==> src/rtl/timer_scheduler.sv <==
`default_nettype none
// ============================================================================
// Module      : timer_scheduler
// Description : Bus-programmable periodic/one-shot timer with prescaler,
//               sticky completion flag and level interrupt.
// Revision    : 1.0
// ============================================================================
module timer_scheduler #(
    parameter int N = 16,
    parameter int P = 8
) (
    input  logic        clk,
    input  logic        reset,
    input  logic        wr_en,
    input  logic        rd_en,
    input  logic [1:0]  addr,
    input  logic [31:0] wr_data,
    output logic [31:0] rd_data,
    output logic        tick,
    output logic        irq,
    output logic        running
);

    localparam logic [1:0] c_ST_IDLE = 2'd0;
    localparam logic [1:0] c_ST_RUN  = 2'd1;
    localparam logic [1:0] c_ST_HALT = 2'd2;

    localparam logic [1:0] c_ADDR_CTRL   = 2'd0;
    localparam logic [1:0] c_ADDR_PERIOD = 2'd1;
    localparam logic [1:0] c_ADDR_COUNT  = 2'd2;
    localparam logic [1:0] c_ADDR_STATUS = 2'd3;

    logic [1:0]   r_state;
    logic [1:0]   w_state_next;
    logic         r_enable;
    logic         r_oneshot;
    logic         r_irq_en;
    logic [P-1:0] r_prescale;
    logic [P-1:0] r_psc;
    logic [N-1:0] r_period;
    logic [N-1:0] r_shadow;
    logic [N-1:0] r_count;
    logic         r_done;
    logic         r_tick;
    logic [31:0]  r_rd_data;
    logic [31:0]  w_rd_mux;

    logic w_wr_ctrl;
    logic w_wr_period;
    logic w_clear_done;
    logic w_enable_next;
    logic w_step;
    logic w_wrap;
    logic w_unused_wr;

    // Enable as it will be after this edge, so a CTRL write acts on the FSM immediately
    assign w_wr_ctrl     = wr_en && (addr == c_ADDR_CTRL);
    assign w_wr_period   = wr_en && (addr == c_ADDR_PERIOD);
    assign w_clear_done  = wr_en && (addr == c_ADDR_STATUS) && wr_data[0];
    assign w_enable_next = w_wr_ctrl ? wr_data[0] : r_enable;
    assign w_step        = (r_state == c_ST_RUN) && w_enable_next && (r_psc == r_prescale);
    assign w_wrap        = w_step && (r_count == r_shadow);
    assign w_unused_wr   = ^wr_data;

    assign tick    = r_tick;
    assign rd_data = r_rd_data;

    always_ff @(posedge clk or posedge reset) begin
        if (reset) begin
            r_state <= c_ST_IDLE;
        end else begin
            r_state <= w_state_next;
        end
    end

    always_comb begin
        w_state_next = r_state;
        case (r_state)
            c_ST_IDLE: begin
                if (w_enable_next) w_state_next = c_ST_RUN;
            end
            c_ST_RUN: begin
                if (!w_enable_next)           w_state_next = c_ST_IDLE;
                else if (w_wrap && r_oneshot) w_state_next = c_ST_HALT;
            end
            c_ST_HALT: begin
                if (!w_enable_next) w_state_next = c_ST_IDLE;
            end
            default: w_state_next = c_ST_IDLE;
        endcase
    end

    always_comb begin
        running = (r_state == c_ST_RUN);
        irq     = r_done && r_irq_en;
    end

    always_ff @(posedge clk or posedge reset) begin
        if (reset) begin
            r_enable   <= 1'b0;
            r_oneshot  <= 1'b0;
            r_irq_en   <= 1'b0;
            r_prescale <= '0;
            r_period   <= '0;
        end else begin
            if (w_wr_ctrl) begin
                r_enable   <= wr_data[0];
                r_oneshot  <= wr_data[1];
                r_irq_en   <= wr_data[2];
                r_prescale <= wr_data[8 +: P];
            end
            if (w_wr_period) r_period <= wr_data[N-1:0];
        end
    end

    // One-shot completion keeps the count at its terminal value while halted
    always_ff @(posedge clk or posedge reset) begin
        if (reset) begin
            r_shadow <= '0;
            r_count  <= '0;
            r_psc    <= '0;
        end else if (w_state_next == c_ST_IDLE) begin
            r_count <= '0;
            r_psc   <= '0;
        end else if (r_state == c_ST_IDLE) begin
            r_shadow <= r_period;
            r_count  <= '0;
            r_psc    <= '0;
        end else if (r_state == c_ST_RUN) begin
            if (w_step) begin
                r_psc <= '0;
                if (w_wrap) begin
                    if (!r_oneshot) begin
                        r_count  <= '0;
                        r_shadow <= r_period;
                    end
                end else begin
                    r_count <= r_count + {{(N-1){1'b0}}, 1'b1};
                end
            end else begin
                r_psc <= r_psc + {{(P-1){1'b0}}, 1'b1};
            end
        end
    end

    always_ff @(posedge clk or posedge reset) begin
        if (reset) begin
            r_tick <= 1'b0;
            r_done <= 1'b0;
        end else begin
            r_tick <= w_wrap;
            r_done <= w_wrap || (r_done && !w_clear_done);
        end
    end

    always_comb begin
        w_rd_mux = '0;
        case (addr)
            c_ADDR_CTRL: begin
                w_rd_mux[0]     = r_enable;
                w_rd_mux[1]     = r_oneshot;
                w_rd_mux[2]     = r_irq_en;
                w_rd_mux[8 +: P] = r_prescale;
            end
            c_ADDR_PERIOD: w_rd_mux[N-1:0] = r_period;
            c_ADDR_COUNT:  w_rd_mux[N-1:0] = r_count;
            default: begin
                w_rd_mux[0] = r_done;
                w_rd_mux[1] = (r_state == c_ST_RUN);
            end
        endcase
    end

    always_ff @(posedge clk or posedge reset) begin
        if (reset) begin
            r_rd_data <= '0;
        end else if (rd_en) begin
            r_rd_data <= w_rd_mux;
        end
    end

endmodule
`default_nettype wire
==> config.mk <==
export PLATFORM = ihp-sg13g2
export DESIGN_NAME = timer_scheduler
export DESIGN_NICKNAME = d
export VERILOG_FILES = /design/src/rtl/timer_scheduler.sv
export SDC_FILE = /design/constraint.sdc
export NUM_CORES = 1
export LEC_CHECK = 0
export BUFFER_PORTS_ARGS = -buffer_cell sg13g2_buf_2
export CORE_ASPECT_RATIO = 1.25
export CORE_MARGIN = 25
export CORE_UTILIZATION = 45
export CTS_CLUSTER_DIAMETER = 50
export CTS_CLUSTER_SIZE = 4
export DETAILED_ROUTE_END_ITERATION = 8
export GPL_ROUTABILITY_DRIVEN = 0
export GPL_TIMING_DRIVEN = 0
export PLACE_DENSITY = 0.77
export REMOVE_ABC_BUFFERS = 1
export SLEW_MARGIN = 20
export SYNTH_ARGS = -nofsm -noshare
export SYNTH_HDL_FRONTEND = slang
export SYNTH_SLANG_ARGS = --single-unit
==> constraint.sdc <==
create_clock -name clk -period 4.8 [get_ports clk]
set_clock_uncertainty 0.1 [all_clocks]
set_input_delay 0.96 -clock clk [delete_from_list [all_inputs] [get_ports clk]]
set_output_delay 0.96 -clock clk [all_outputs]
set_load 0.1 [all_outputs]
==> results by group, run 1 <==
Clock tree
  – TritonCTS clock tree: done
  – Hold Buf Count CTS: 0
  – Clock sinks: 87
  – Total CTS buffers: 17
  – Clock Root Buffer: sg13g2_buf_8
  – Maximum count of clock buffers along a single path: 2
  – Clock slew seen by the registers of the worst setup and hold paths: 0.03 ns
  – Count of cells resized by post-cts repair: 0
  – Latest clock arrival within the worst-skew pair: 0.30 ns
  – Count of H-tree levels built during CTS: 4
  – Post-CTS setup buffer count: 0

Timing
  – Final max-slew violation count: 0
  – Final setup fails: 0
  – Slew margin rel.: 87.3%
  – Crit share post-route: 63.5%
  – Final critical delay including setup and external delays: 3.05 ns
  – Max-fanout violation count: 1
  – Final Hold Viols: 0
  – WHS: 0.197 ns
  – Setup Total Neg Slack: 0 ns
  – Maximum clock rate: 328 MHz
  – RSZ-0062 raised after global routing: false
  – Slew at the pin closest to its max-slew limit: 0.317 ns
  – Setup ws final: 1.75 ns

Setup path
  – Crit Path Class: in -> reg
  – List of cells traversed by the critical path: buf_2 > buf_1 > buf_1 > nor2_1 > a21oi_1 > nor2_2 > nor3_2 > a21o_2 > buf_1 > buf_1 > mux2_2
  – FF-to-FF Start: r_state[0]$_DFF_PP0_
  – Max stage delay cell, worst path: sg13g2_buf_1
  – Maximum single-stage delay on the critical path: 0.30 ns
  – Setup slack on the worst flop-to-flop path: 2.59 ns
  – Most Frequent Cell on Critical Path: sg13g2_buf_1
  – Element type at the critical path end: register
  – End of the worst register-to-register path: r_shadow[8]$_DFFE_PP0P_
  – CP startpoint kind: input pin
  – Critical path arrival: 3.12 ns
  – WP data required: 4.87 ns
  – R2R cell count: 8
  – Highest net fanout along the worst path: 8

Floorplanning
  – Core footprint: 0.0178 mm2
  – Initial core utilization: 46.4%
  – Horizontal extent of the die: 171 um
  – Die Outline Area: 0.0344 mm2
  – Die Y: 201 um
  – Site Rows: 39
  – Number of tap instances: 0
  – I/O pin count: 73

Min path
  – Critical hold path startpoint: rd_data[5]$_DFFE_PP0P_
  – Hold crit path type: reg -> reg
  – End of the worst hold path: rd_data[5]$_DFFE_PP0P_
  – Min-Delay Path Depth: 2

Logic synthesis
  – Total standard cell area after synthesis: 0.00824 mm2
  – Most instantiated library cell after synthesis: sg13g2_dfrbpq_1
  – Leading post-synthesis cells by instance count: sg13g2_dfrbpq_1, sg13g2_mux2_1, sg13g2_nor2_1
  – Count of warnings emitted by yosys: 1
  – Flip-flop and latch count after synthesis: 87
  – Sequential cell area fraction in the yosys report: 51.7%
  – Top cell type's share of synthesized area: 51.7%
  – Commonest register cell after synthesis: sg13g2_dfrbpq_1
  – Distinct cell type count of the synthesized netlist: 35
  – Average cell area after synthesis: 19.3 um2
  – Synth Instances: 427
  – Area leader, netlist: sg13g2_dfrbpq_1
  – Top cells by area in the synthesized netlist: sg13g2_dfrbpq_1, sg13g2_mux2_1, sg13g2_xor2_1, sg13g2_nor2_1, sg13g2_a22oi_1

Power
  – Standby leakage power: 598 nW
  – Largest voltage drop on the vdd net: 0.00424 V
  – Proportion of total power due to net switching: 21.4%
  – Internal cell power: 0.00178 W
  – Relative contribution of the clock network to total power: 32.3%
  – Part of the total power dissipated in sequential elements: 53.1%
  – P per Cell Area: 247 mW/mm2
  – Switching power total: 0.000484 W
  – Gate power share: 14.5%

Route
  – Detailed-routing wirelength on Metal2: 8420 um
  – Total wire length after detailed routing: 15,800 um
  – Metal4 WL post-DR: 567 um
  – Number of vias per cell after detailed routing: 6.65
  – Total length of routed Metal3 wires: 6830 um
  – Post-DRT Antenna Nets: 0
  – Initial drt markers: 196
  – Uppermost signal routing layer after detailed routing: Metal4
  – Per-cell routed wire length: 31.9 um
  – First-pass detailed-route iteration total: 4
  – DR DRC count: 0
  – Via total after detailed routing: 3,299

Global routing
  – Vias in the first global route: 3,411
  – Grt total ovfl: 0
  – Antenna violations before repair: 0
  – Global-route wire length before repair: 24,200 um
  – Global-route usage over all layers: 6.40%
  – Largest net degree at the start of global routing: 17

Final layout
  – Number of inserted diodes: 0
  – Util after Layout: 51.6%
  – NumNets Final: 527
  – Non-filler cells in the finished layout: 496
  – Area growth from synthesis to layout: 11.2%
  – Share of post-route cells with drive strength above 1: 15.1%
  – Number of filler cells placed in the layout: 966

Status
  – Violated checks: max-fanout violations
  – Status: complete, but fails checks

Placed design
  – Quantity of I/O buffers inserted on ports: 40
  – DPL Wire Length: 12,200 um
  – Pre-CTS WS: 1.47 ns
  – Number of instances in the placed design: 470

Job
  – Max-capacitance violation count: 0
==> state kept, by name (all words and copies together) (netlist names) <==
register    count
r_count        16
r_period       16
r_shadow       16
rd_data        16
r_prescale      8
r_psc           8
r_state         2
r_done          1
r_enable        1
r_irq_en        1
r_oneshot       1
tick            1
==> power groups by stage <==
stage	clock [W]	combinational, W	sequential (W)
CTS	0.000738	0.000330	0.00121
detailed placement	0	0.000328	0.00121
finish	0.000734	0.000330	0.00121
global placement	0	0.000315	0.00121
global route	0.000768	0.000353	0.00121
floorplan	0	0.000202	0.00125
==> worst max-delay path, delay by kind of cell <==
kind	cells	cell delay [ns]
buffers and inverters	5	1.16
AO/OA/AOI/OAI	2	0.36
AND/OR/NAND/NOR	3	0.39
multiplexers	1	0.23
==> cells by family after synthesis <==
group	count (synthesis)	synth area share [%]
xor gates and xnor gates	29	5.11
muxes	55	12.7
and+or+nand+nor	111	12.7
other	1	0.0881
buffers and inverters	68	8.65
DFF	87	51.7
AOI/OAI and AO/OA	76	9.02
==> cells in the final DEF (no fill, tap or decap), types with 12 or more instances in the layout <==
cell             synthesis  routed
sg13g2_mux2_1           47      47
sg13g2_and2_1           12      12
sg13g2_xor2_1           21      21
sg13g2_buf_1            25      35
sg13g2_o21ai_1          23      23
sg13g2_nor2_1           38      38
sg13g2_buf_2             5      40
sg13g2_buf_16            2      16
sg13g2_a21oi_1          26      26
sg13g2_tielo             1      16
sg13g2_inv_1            21      30
sg13g2_nand2_1          13      13
sg13g2_a22oi_1          25      25
sg13g2_dfrbpq_1         87      87
==> routing by layer <==
metal	GRT usage [%]	vias to the layer above
Metal1	-	1649
Metal2	16.6	1571
Metal3	9.66	79
Metal4	0.172	0
Metal5	0	-
==> area by class of cell <==
| type | count | area, um2 | area share [%] |
|---|---|---|---|
| Sequential cell | 87 | 4260 | 46.5 |
| Timing Repair Buffer | 75 | 617 | 6.73 |
| Clock buffer | 17 | 749 | 8.17 |
| Inverter | 21 | 114 | 1.25 |
| Tie cell | 16 | 116 | 1.27 |
| Multi-Input combinational cell | 271 | 3260 | 35.6 |
| Clock inverter | 9 | 49.0 | 0.534 |
==> how the worst max path moves through the flow <==
stage | from | endpoint | slack [ns] | cells after the start
after floorplan | reset | r_count[0]$_DFFE_PP0P_ | 2.03 | 1
after global placement | reset | rd_data[3]$_DFFE_PP0P_ | 1.46 | 2
after detailed placement | addr[0] | r_shadow[6]$_DFFE_PP0P_ | 1.47 | 11
after CTS | addr[0] | r_shadow[6]$_DFFE_PP0P_ | 1.77 | 11
after global routing | addr[0] | r_shadow[8]$_DFFE_PP0P_ | 1.60 | 11
final | addr[0] | r_shadow[8]$_DFFE_PP0P_ | 1.75 | 11
==> stage by stage <==
| stage | instance area (um2) | power (W) |
|---|---|---|
| 3_3_place_gp | 8110 | 0.00153 |
| 3_5_place_dp | 8370 | 0.00154 |
| 6_report | 9170 | 0.00227 |
| 5_1_grt | 9170 | 0.00234 |
| 4_1_cts | 9170 | 0.00227 |
| 2_1_floorplan | 7750 | 0.00145 |
Power figures use the tool's default switching activity.
==> run 2, diff against run 1 <==
PLACE_DENSITY = 0.79   (was 0.77)
clock period = 2.7 ns   (was 4.8 ns; I/O delays follow)
==> run 2 against run 1 <==
- the flow still finishes with violations (max-fanout violations)
- wire length fell by 1.2%
- total power rose by 77%
- sequential power rose by 77%
- non-clock buffer count did not move
- clock power rose by 76%
- cell count did not move
==> results by group, run 2 (synthesis results as in run 1) <==
Placed design
  – Placement-stage cell area: 0.00837 mm2 (unchanged)
  – Quantity of I/O buffers inserted on ports: 40 (unchanged)
  – DPL Wire Length: 12,300 um (+0.67%)

Power
  – Relative contribution of the clock network to total power: 32.2% (about the same)
  – Largest voltage drop on the vdd net: 0.00621 V (+47%)
  – Gate power share: 14.5% (about the same)
  – Total chip power: 0.00402 W (+77%)
  – Internal cell power: 0.00317 W (+78%)
  – P per Cell Area: 439 mW/mm2 (+77%)
  – Proportion of total power due to net switching: 21.1% (-0.25 points)
  – Part of the total power dissipated in sequential elements: 53.3% (+0.2 points)
  – Standby leakage power: 596 nW (-0.46%)
  – Switching power total: 0.000848 W (+75%)

Setup path
  – Element type at the critical path end: register
  – Crit Path Class: in -> reg
  – Critical path arrival: 2.33 ns (-0.79 ns)
  – Max stage delay cell, worst path: sg13g2_buf_1
  – Worst path top cell family by delay: buffers and inverters
  – Maximum single-stage delay on the critical path: 0.29 ns (about the same)
  – List of cells traversed by the critical path: buf_2 > buf_1 > nor2_1 > and3_1 > nor2_2 > nor3_2 > a21o_2 > buf_1 > buf_1 > mux2_2
  – CP startpoint kind: input pin
  – WP data required: 2.77 ns (-2.10 ns)
  – Highest net fanout along the worst path: 8 (unchanged)
  – Most Frequent Cell on Critical Path: sg13g2_buf_1
  – Number of buffer and inverter stages on the critical path: 4 (-1)

Clock tree
  – Clock sinks: 87 (unchanged)
  – TritonCTS clock tree: done
  – Count of cells resized by post-cts repair: 0 (unchanged)
  – Clock slew seen by the registers of the worst setup and hold paths: 0.03 ns (about the same)
  – Hold Buf Count CTS: 0 (unchanged)
  – Total CTS buffers: 17 (unchanged)
  – Clock Root Buffer: sg13g2_buf_8
  – Count of H-tree levels built during CTS: 4 (unchanged)
  – Latest clock arrival within the worst-skew pair: 0.30 ns (about the same)
  – Post-CTS setup buffer count: 0 (unchanged)
  – Maximum count of clock buffers along a single path: 2 (unchanged)

Final layout
  – Post-route cell area: 0.00917 mm2 (unchanged)
  – NumNets Final: 527 (unchanged)
  – Number of inserted diodes: 0 (unchanged)
  – Most used cells in the layout excluding fill and tap cells: sg13g2_dfrbpq_1, sg13g2_mux2_1, sg13g2_buf_2, sg13g2_nor2_1, sg13g2_buf_1
  – Most common library cell in the layout ignoring fill and taps: sg13g2_dfrbpq_1
  – Area growth from synthesis to layout: 11.2% (unchanged)
  – FF+latch area: 0.00426 mm2 (unchanged)
  – Util after Layout: 51.6% (unchanged)
  – Multi-input logic area: 0.00326 mm2 (unchanged)
  – Number of filler cells placed in the layout: 978 (+1.2%)
  – Share of post-route cells with drive strength above 1: 15.1% (unchanged)

Timing
  – WHS: 0.193 ns (-0.00342 ns)
  – Slew at the pin closest to its max-slew limit: 0.358 ns (+0.0405 ns)
  – Final setup fails: 0 (unchanged)
  – Crit share post-route: 83.5%
  – Final max-slew violation count: 0 (unchanged)
  – Maximum clock rate: 444 MHz
  – Slew margin rel.: 85.7% (-1.6 points)
  – Final Hold Viols: 0 (unchanged)
  – Final critical delay including setup and external delays: 2.25 ns
  – Max-fanout violation count: 1 (unchanged)
  – RSZ-0062 raised after global routing: false

Floorplanning
  – Core footprint: 0.0178 mm2 (unchanged)
  – Initial core utilization: 46.4% (unchanged)
  – I/O pin count: 73 (unchanged)
  – Die Outline Area: 0.0344 mm2 (unchanged)
  – Die Y: 201 um (unchanged)
  – Site Rows: 39 (unchanged)
  – Number of tap instances: 0 (unchanged)
  – Horizontal extent of the die: 171 um (unchanged)

Status
  – Status: complete, but fails checks
  – Violated checks: max-fanout violations

Route
  – Initial drt markers: 263 (+34%)
  – Total wire length after detailed routing: 15,600 um (-1.2%)
  – Post-DRT Antenna Nets: 0 (unchanged)
  – Number of vias per cell after detailed routing: 6.56 (-1.4%)
  – Per-cell routed wire length: 31.5 um (-1.2%)
  – First-pass detailed-route iteration total: 4 (unchanged)
  – Via total after detailed routing: 3,254 (-1.4%)
  – DR DRC count: 0 (unchanged)

Global routing
  – Global-route wire length before repair: 23,800 um (-1.7%)
  – Antenna violations before repair: 0 (unchanged)
  – Grt total ovfl: 0 (unchanged)
  – Vias in the first global route: 3,373 (-1.1%)
  – Largest net degree at the start of global routing: 17 (unchanged)
  – Global-route usage over all layers: 6.39% (-0.012 points)

Min path
  – Hold crit path type: reg -> reg

Job
  – Max-capacitance violation count: 0 (unchanged)
==> run 2: cell counts in the layout (fill, tap and decap cells not counted) <==
Identical to the previous run, type by type.
==> run 2: area by class of cell <==
| class | instances | area share, % |
|---|---|---|
| Sequential cell | 87 | 46.5 |
| Multi-Input combinational cell | 271 | 35.6 |
| Clock buffer | 17 | 8.17 |
| Timing Repair Buffer | 75 | 6.73 |
| Tie cell | 16 | 1.27 |
| Inverter | 21 | 1.25 |
| Clock inverter | 9 | 0.534 |
==> run 2: worst register-to-register path: cells and delay by family, from the launching register on <==
kind,cells,stage delay (ns)
multiplexers,1,0.23
flip-flops,1,0.20
AO/OA/AOI/OAI,1,0.18
buffers and inverters,2,0.55
AND/OR/NAND/NOR,4,0.86
==> run 2: worst paths after layout <==
check,start,endpoint,slack [ns],depth (start not counted)
worst max-delay path,addr[0],r_shadow[8]$_DFFE_PP0P_,0.45,10
worst min-delay path,rd_data[5]$_DFFE_PP0P_,rd_data[5]$_DFFE_PP0P_,0.19,2
worst max register to register,r_state[0]$_DFF_PP0_,r_shadow[8]$_DFFE_PP0P_,0.47,8
worst min register to register,rd_data[5]$_DFFE_PP0P_,rd_data[5]$_DFFE_PP0P_,0.19,2
max in group asynchronous,reset,r_prescale[7]$_DFFE_PP0P_,1.39,5
min in group asynchronous,reset,rd_data[14]$_DFFE_PP0P_,0.56,3
==> run 2: stage by stage <==
step                      setup TNS (ns)  worst slack (ns)  cells
after floorplan                        0             0.347    395
after global placement            -17.38            -0.220    435
after detailed placement               0             0.112    470
after CTS                              0             0.412    496
after global routing                   0             0.267    496
final                                  0             0.446    496
==> run 2: routing by layer <==
metal | GRT usage (%) | vias to the layer above | wire, um
Metal1 | - | 1647 | -
Metal2 | 16.8 | 1496 | 7930
Metal3 | 9.46 | 109 | 6680
Metal4 | 0.172 | 2 | 999
Metal5 | 0 | - | 9
==> run 2: power groups by stage <==
stage / combinational (W) / sequential [W] / clock [W]
5_1_grt: 0.000629 / 0.00216 / 0.00136
2_1_floorplan: 0.000358 / 0.00223 / 0
3_5_place_dp: 0.000586 / 0.00216 / 0
3_3_place_gp: 0.000561 / 0.00216 / 0
6_report: 0.000584 / 0.00214 / 0.00129
4_1_cts: 0.000589 / 0.00214 / 0.00131
==> run 3, diff against run 2 <==
clock period = 1.9 ns   (was 2.7 ns; I/O delays follow)
==> run 3 against run 2 <==
- the flow still finishes with violations (max-fanout violations)
- non-clock buffer count is 2 higher
- sequential power is 42% higher
- utilization is 0.25 points higher
- hold slack worse by 0.018 ns
- via count is 0.98% higher
- sequential share of layout area is 0.18 points lower
- first-iteration DRC count is 3.0% lower
- flip-flop and latch count stayed put
- worst setup slack worse by 0.35 ns
- wire length is 1.1% higher
==> results by group, run 3 (synthesis results as in run 1) <==
Route
  – Post-DRT Antenna Nets: 0 (unchanged)
  – Initial drt markers: 255 (-3.0%)
  – Via total after detailed routing: 3,286 (+0.98%)
  – Total length of routed Metal3 wires: 6770 um (+1.4%)
  – Per-cell routed wire length: 31.7 um (+0.69%)
  – First-pass detailed-route iteration total: 4 (unchanged)
  – Uppermost signal routing layer after detailed routing: Metal4
  – Detailed-routing wirelength on Metal2: 8170 um (+3.0%)
  – Total wire length after detailed routing: 15,800 um (+1.1%)
  – Metal4 WL post-DR: 849 um (-15%)
  – DR DRC count: 0 (unchanged)
  – Number of vias per cell after detailed routing: 6.60 (+0.58%)

Setup path
  – CP startpoint kind: register
  – Max stage delay cell, worst path: sg13g2_dfrbpq_1
  – FF-to-FF Start: r_count[3]$_DFFE_PP0P_
  – Maximum single-stage delay on the critical path: 0.25 ns (-0.04 ns)
  – WP data required: 1.98 ns (-0.79 ns)
  – Beginning of the critical path: r_count[3]$_DFFE_PP0P_
  – R2R cell count: 8 (unchanged)
  – Element type at the critical path end: register
  – Crit Path Class: reg -> reg
  – Most Frequent Cell on Critical Path: sg13g2_buf_4
  – Critical path arrival: 1.88 ns (-0.45 ns)
  – Highest net fanout along the worst path: 8 (unchanged)
  – List of cells traversed by the critical path: xor2_1 > nor4_2 > nand4_1 > nor3_2 > a21o_2 > buf_4 > buf_4 > mux2_2

Status
  – Violated checks: max-fanout violations
  – Status: complete, but fails checks

Timing
  – Final critical delay including setup and external delays: 1.80 ns
  – Crit share post-route: 94.9%
  – Slew at the pin closest to its max-slew limit: 0.356 ns (-0.00223 ns)
  – Slew margin rel.: 85.8% (+0.089 points)
  – RSZ-0062 raised after global routing: false
  – Final setup fails: 0 (unchanged)
  – Max-fanout violation count: 1 (unchanged)
  – Final Hold Viols: 0 (unchanged)
  – Maximum clock rate: 555 MHz
  – Setup Total Neg Slack: 0 ns (unchanged)
  – Final max-slew violation count: 0 (unchanged)

Clock tree
  – Maximum count of clock buffers along a single path: 2 (unchanged)
  – Clock slew seen by the registers of the worst setup and hold paths: 0.03 ns (about the same)
  – Total CTS buffers: 17 (unchanged)
  – Clock Root Buffer: sg13g2_buf_8
  – Hold Buf Count CTS: 0 (unchanged)
  – Latest clock arrival within the worst-skew pair: 0.30 ns (about the same)
  – Count of H-tree levels built during CTS: 4 (unchanged)
  – Clock sinks: 87 (unchanged)
  – TritonCTS clock tree: done

Global routing
  – Grt total ovfl: 0 (unchanged)
  – Global-route usage over all layers: 6.41% (+0.023 points)
  – Antenna violations before repair: 0 (unchanged)
  – Global-route wire length before repair: 23,900 um (+0.39%)
  – Largest net degree at the start of global routing: 17 (unchanged)
  – Vias in the first global route: 3,387 (+0.42%)

Final layout
  – NumNets Final: 529 (+0.38%)
  – Share of post-route cells with drive strength above 1: 16.7% (+1.5 points)
  – Most used cells in the layout excluding fill and tap cells: sg13g2_dfrbpq_1, sg13g2_mux2_1, sg13g2_buf_2, sg13g2_nor2_1, sg13g2_buf_1
  – Non-filler cells in the finished layout: 498 (+0.40%)
  – Area growth from synthesis to layout: 11.8%
  – Number of inserted diodes: 0 (unchanged)
  – Most common library cell in the layout ignoring fill and taps: sg13g2_dfrbpq_1

Floorplanning
  – I/O pin count: 73 (unchanged)
  – Die Y: 201 um (unchanged)
  – Horizontal extent of the die: 171 um (unchanged)
  – Initial core utilization: 46.4% (unchanged)
  – Core footprint: 0.0178 mm2 (unchanged)
  – Die Outline Area: 0.0344 mm2 (unchanged)
  – Number of tap instances: 0 (unchanged)
  – Site Rows: 39 (unchanged)

Power
  – P per Cell Area: 622 mW/mm2 (+42%)
  – Largest voltage drop on the vdd net: 0.00884 V (+42%)
  – Standby leakage power: 593 nW (-0.46%)

Placed design
  – Number of instances in the placed design: 470 (unchanged)
  – DPL Wire Length: 12,300 um (unchanged)
  – Quantity of I/O buffers inserted on ports: 40 (unchanged)

Min path
  – Min-Delay Path Depth: 2 (unchanged)
  – Critical hold path startpoint: wr_data[3]
  – Hold crit path type: in -> reg

Job
  – Max-capacitance violation count: 0 (unchanged)
==> run 3: critical path: cells and delay by family, from the launching register on <==
family          cells  cell delay, ns
simple gates        3            0.52
buf+inv             2            0.32
flops               1            0.25
mux                 1            0.19
compound gates      1            0.16
xor+xnor            1            0.15
==> run 3: final cells by class <==
type,instances,area (um2)
multi-input combinational,271,3270
clock buffer,17,749
sequential,87,4270
fill,979,8550
inverter,21,114
tie,16,116
timing repair buffer,77,650
clock inverter,9,49.0
==> run 3: routing by layer <==
metal,track usage [%],up-vias
Metal4,0.172,0
Metal3,9.55,96
Metal5,0,-
Metal2,16.8,1537
Metal1,-,1653
==> run 3: path summary, 6_finish.rpt <==
kind	to	slack, ns
max	r_shadow[7]$_DFFE_PP0P_	0.1
min	r_period[3]$_DFFE_PP0P_	0.18
max reg2reg	r_shadow[7]$_DFFE_PP0P_	0.1
min reg2reg	rd_data[5]$_DFFE_PP0P_	0.19
max in group asynchronous	r_prescale[7]$_DFFE_PP0P_	0.76
min in group asynchronous	rd_data[14]$_DFFE_PP0P_	0.39
==> run 3: stage by stage <==
stage	setup slack, ns	utilization (%)	total power, W	instance area [um2]	hold slack, ns
floorplan	-0.293	-	0.00367	7750	0.174
global placement	-0.860	45.7	0.00386	8110	0.187
detailed placement	-0.528	47.1	0.00390	8370	0.191
CTS	0.0606	51.8	0.00575	9200	0.159
global route	0.00210	51.9	0.00592	9210	0.159
finish	0.0970	51.9	0.00573	9210	0.175
==> run 3: timing repair <==
| item | CTS | global route |
|---|---|---|
| setup buffers | 1 | 1 |
| endpoints found under the setup margin | 19 | 10 |
| pin swaps | 1 | 2 |
| resized for setup | 6 | 4 |
==> run 3: where the power goes <==
group	internal [W]	switching (W)	total [W]
registers	0.00289	0.000155	0.00304
clock network	0.00127	0.000569	0.00184
logic	0.000350	0.000489	0.000839
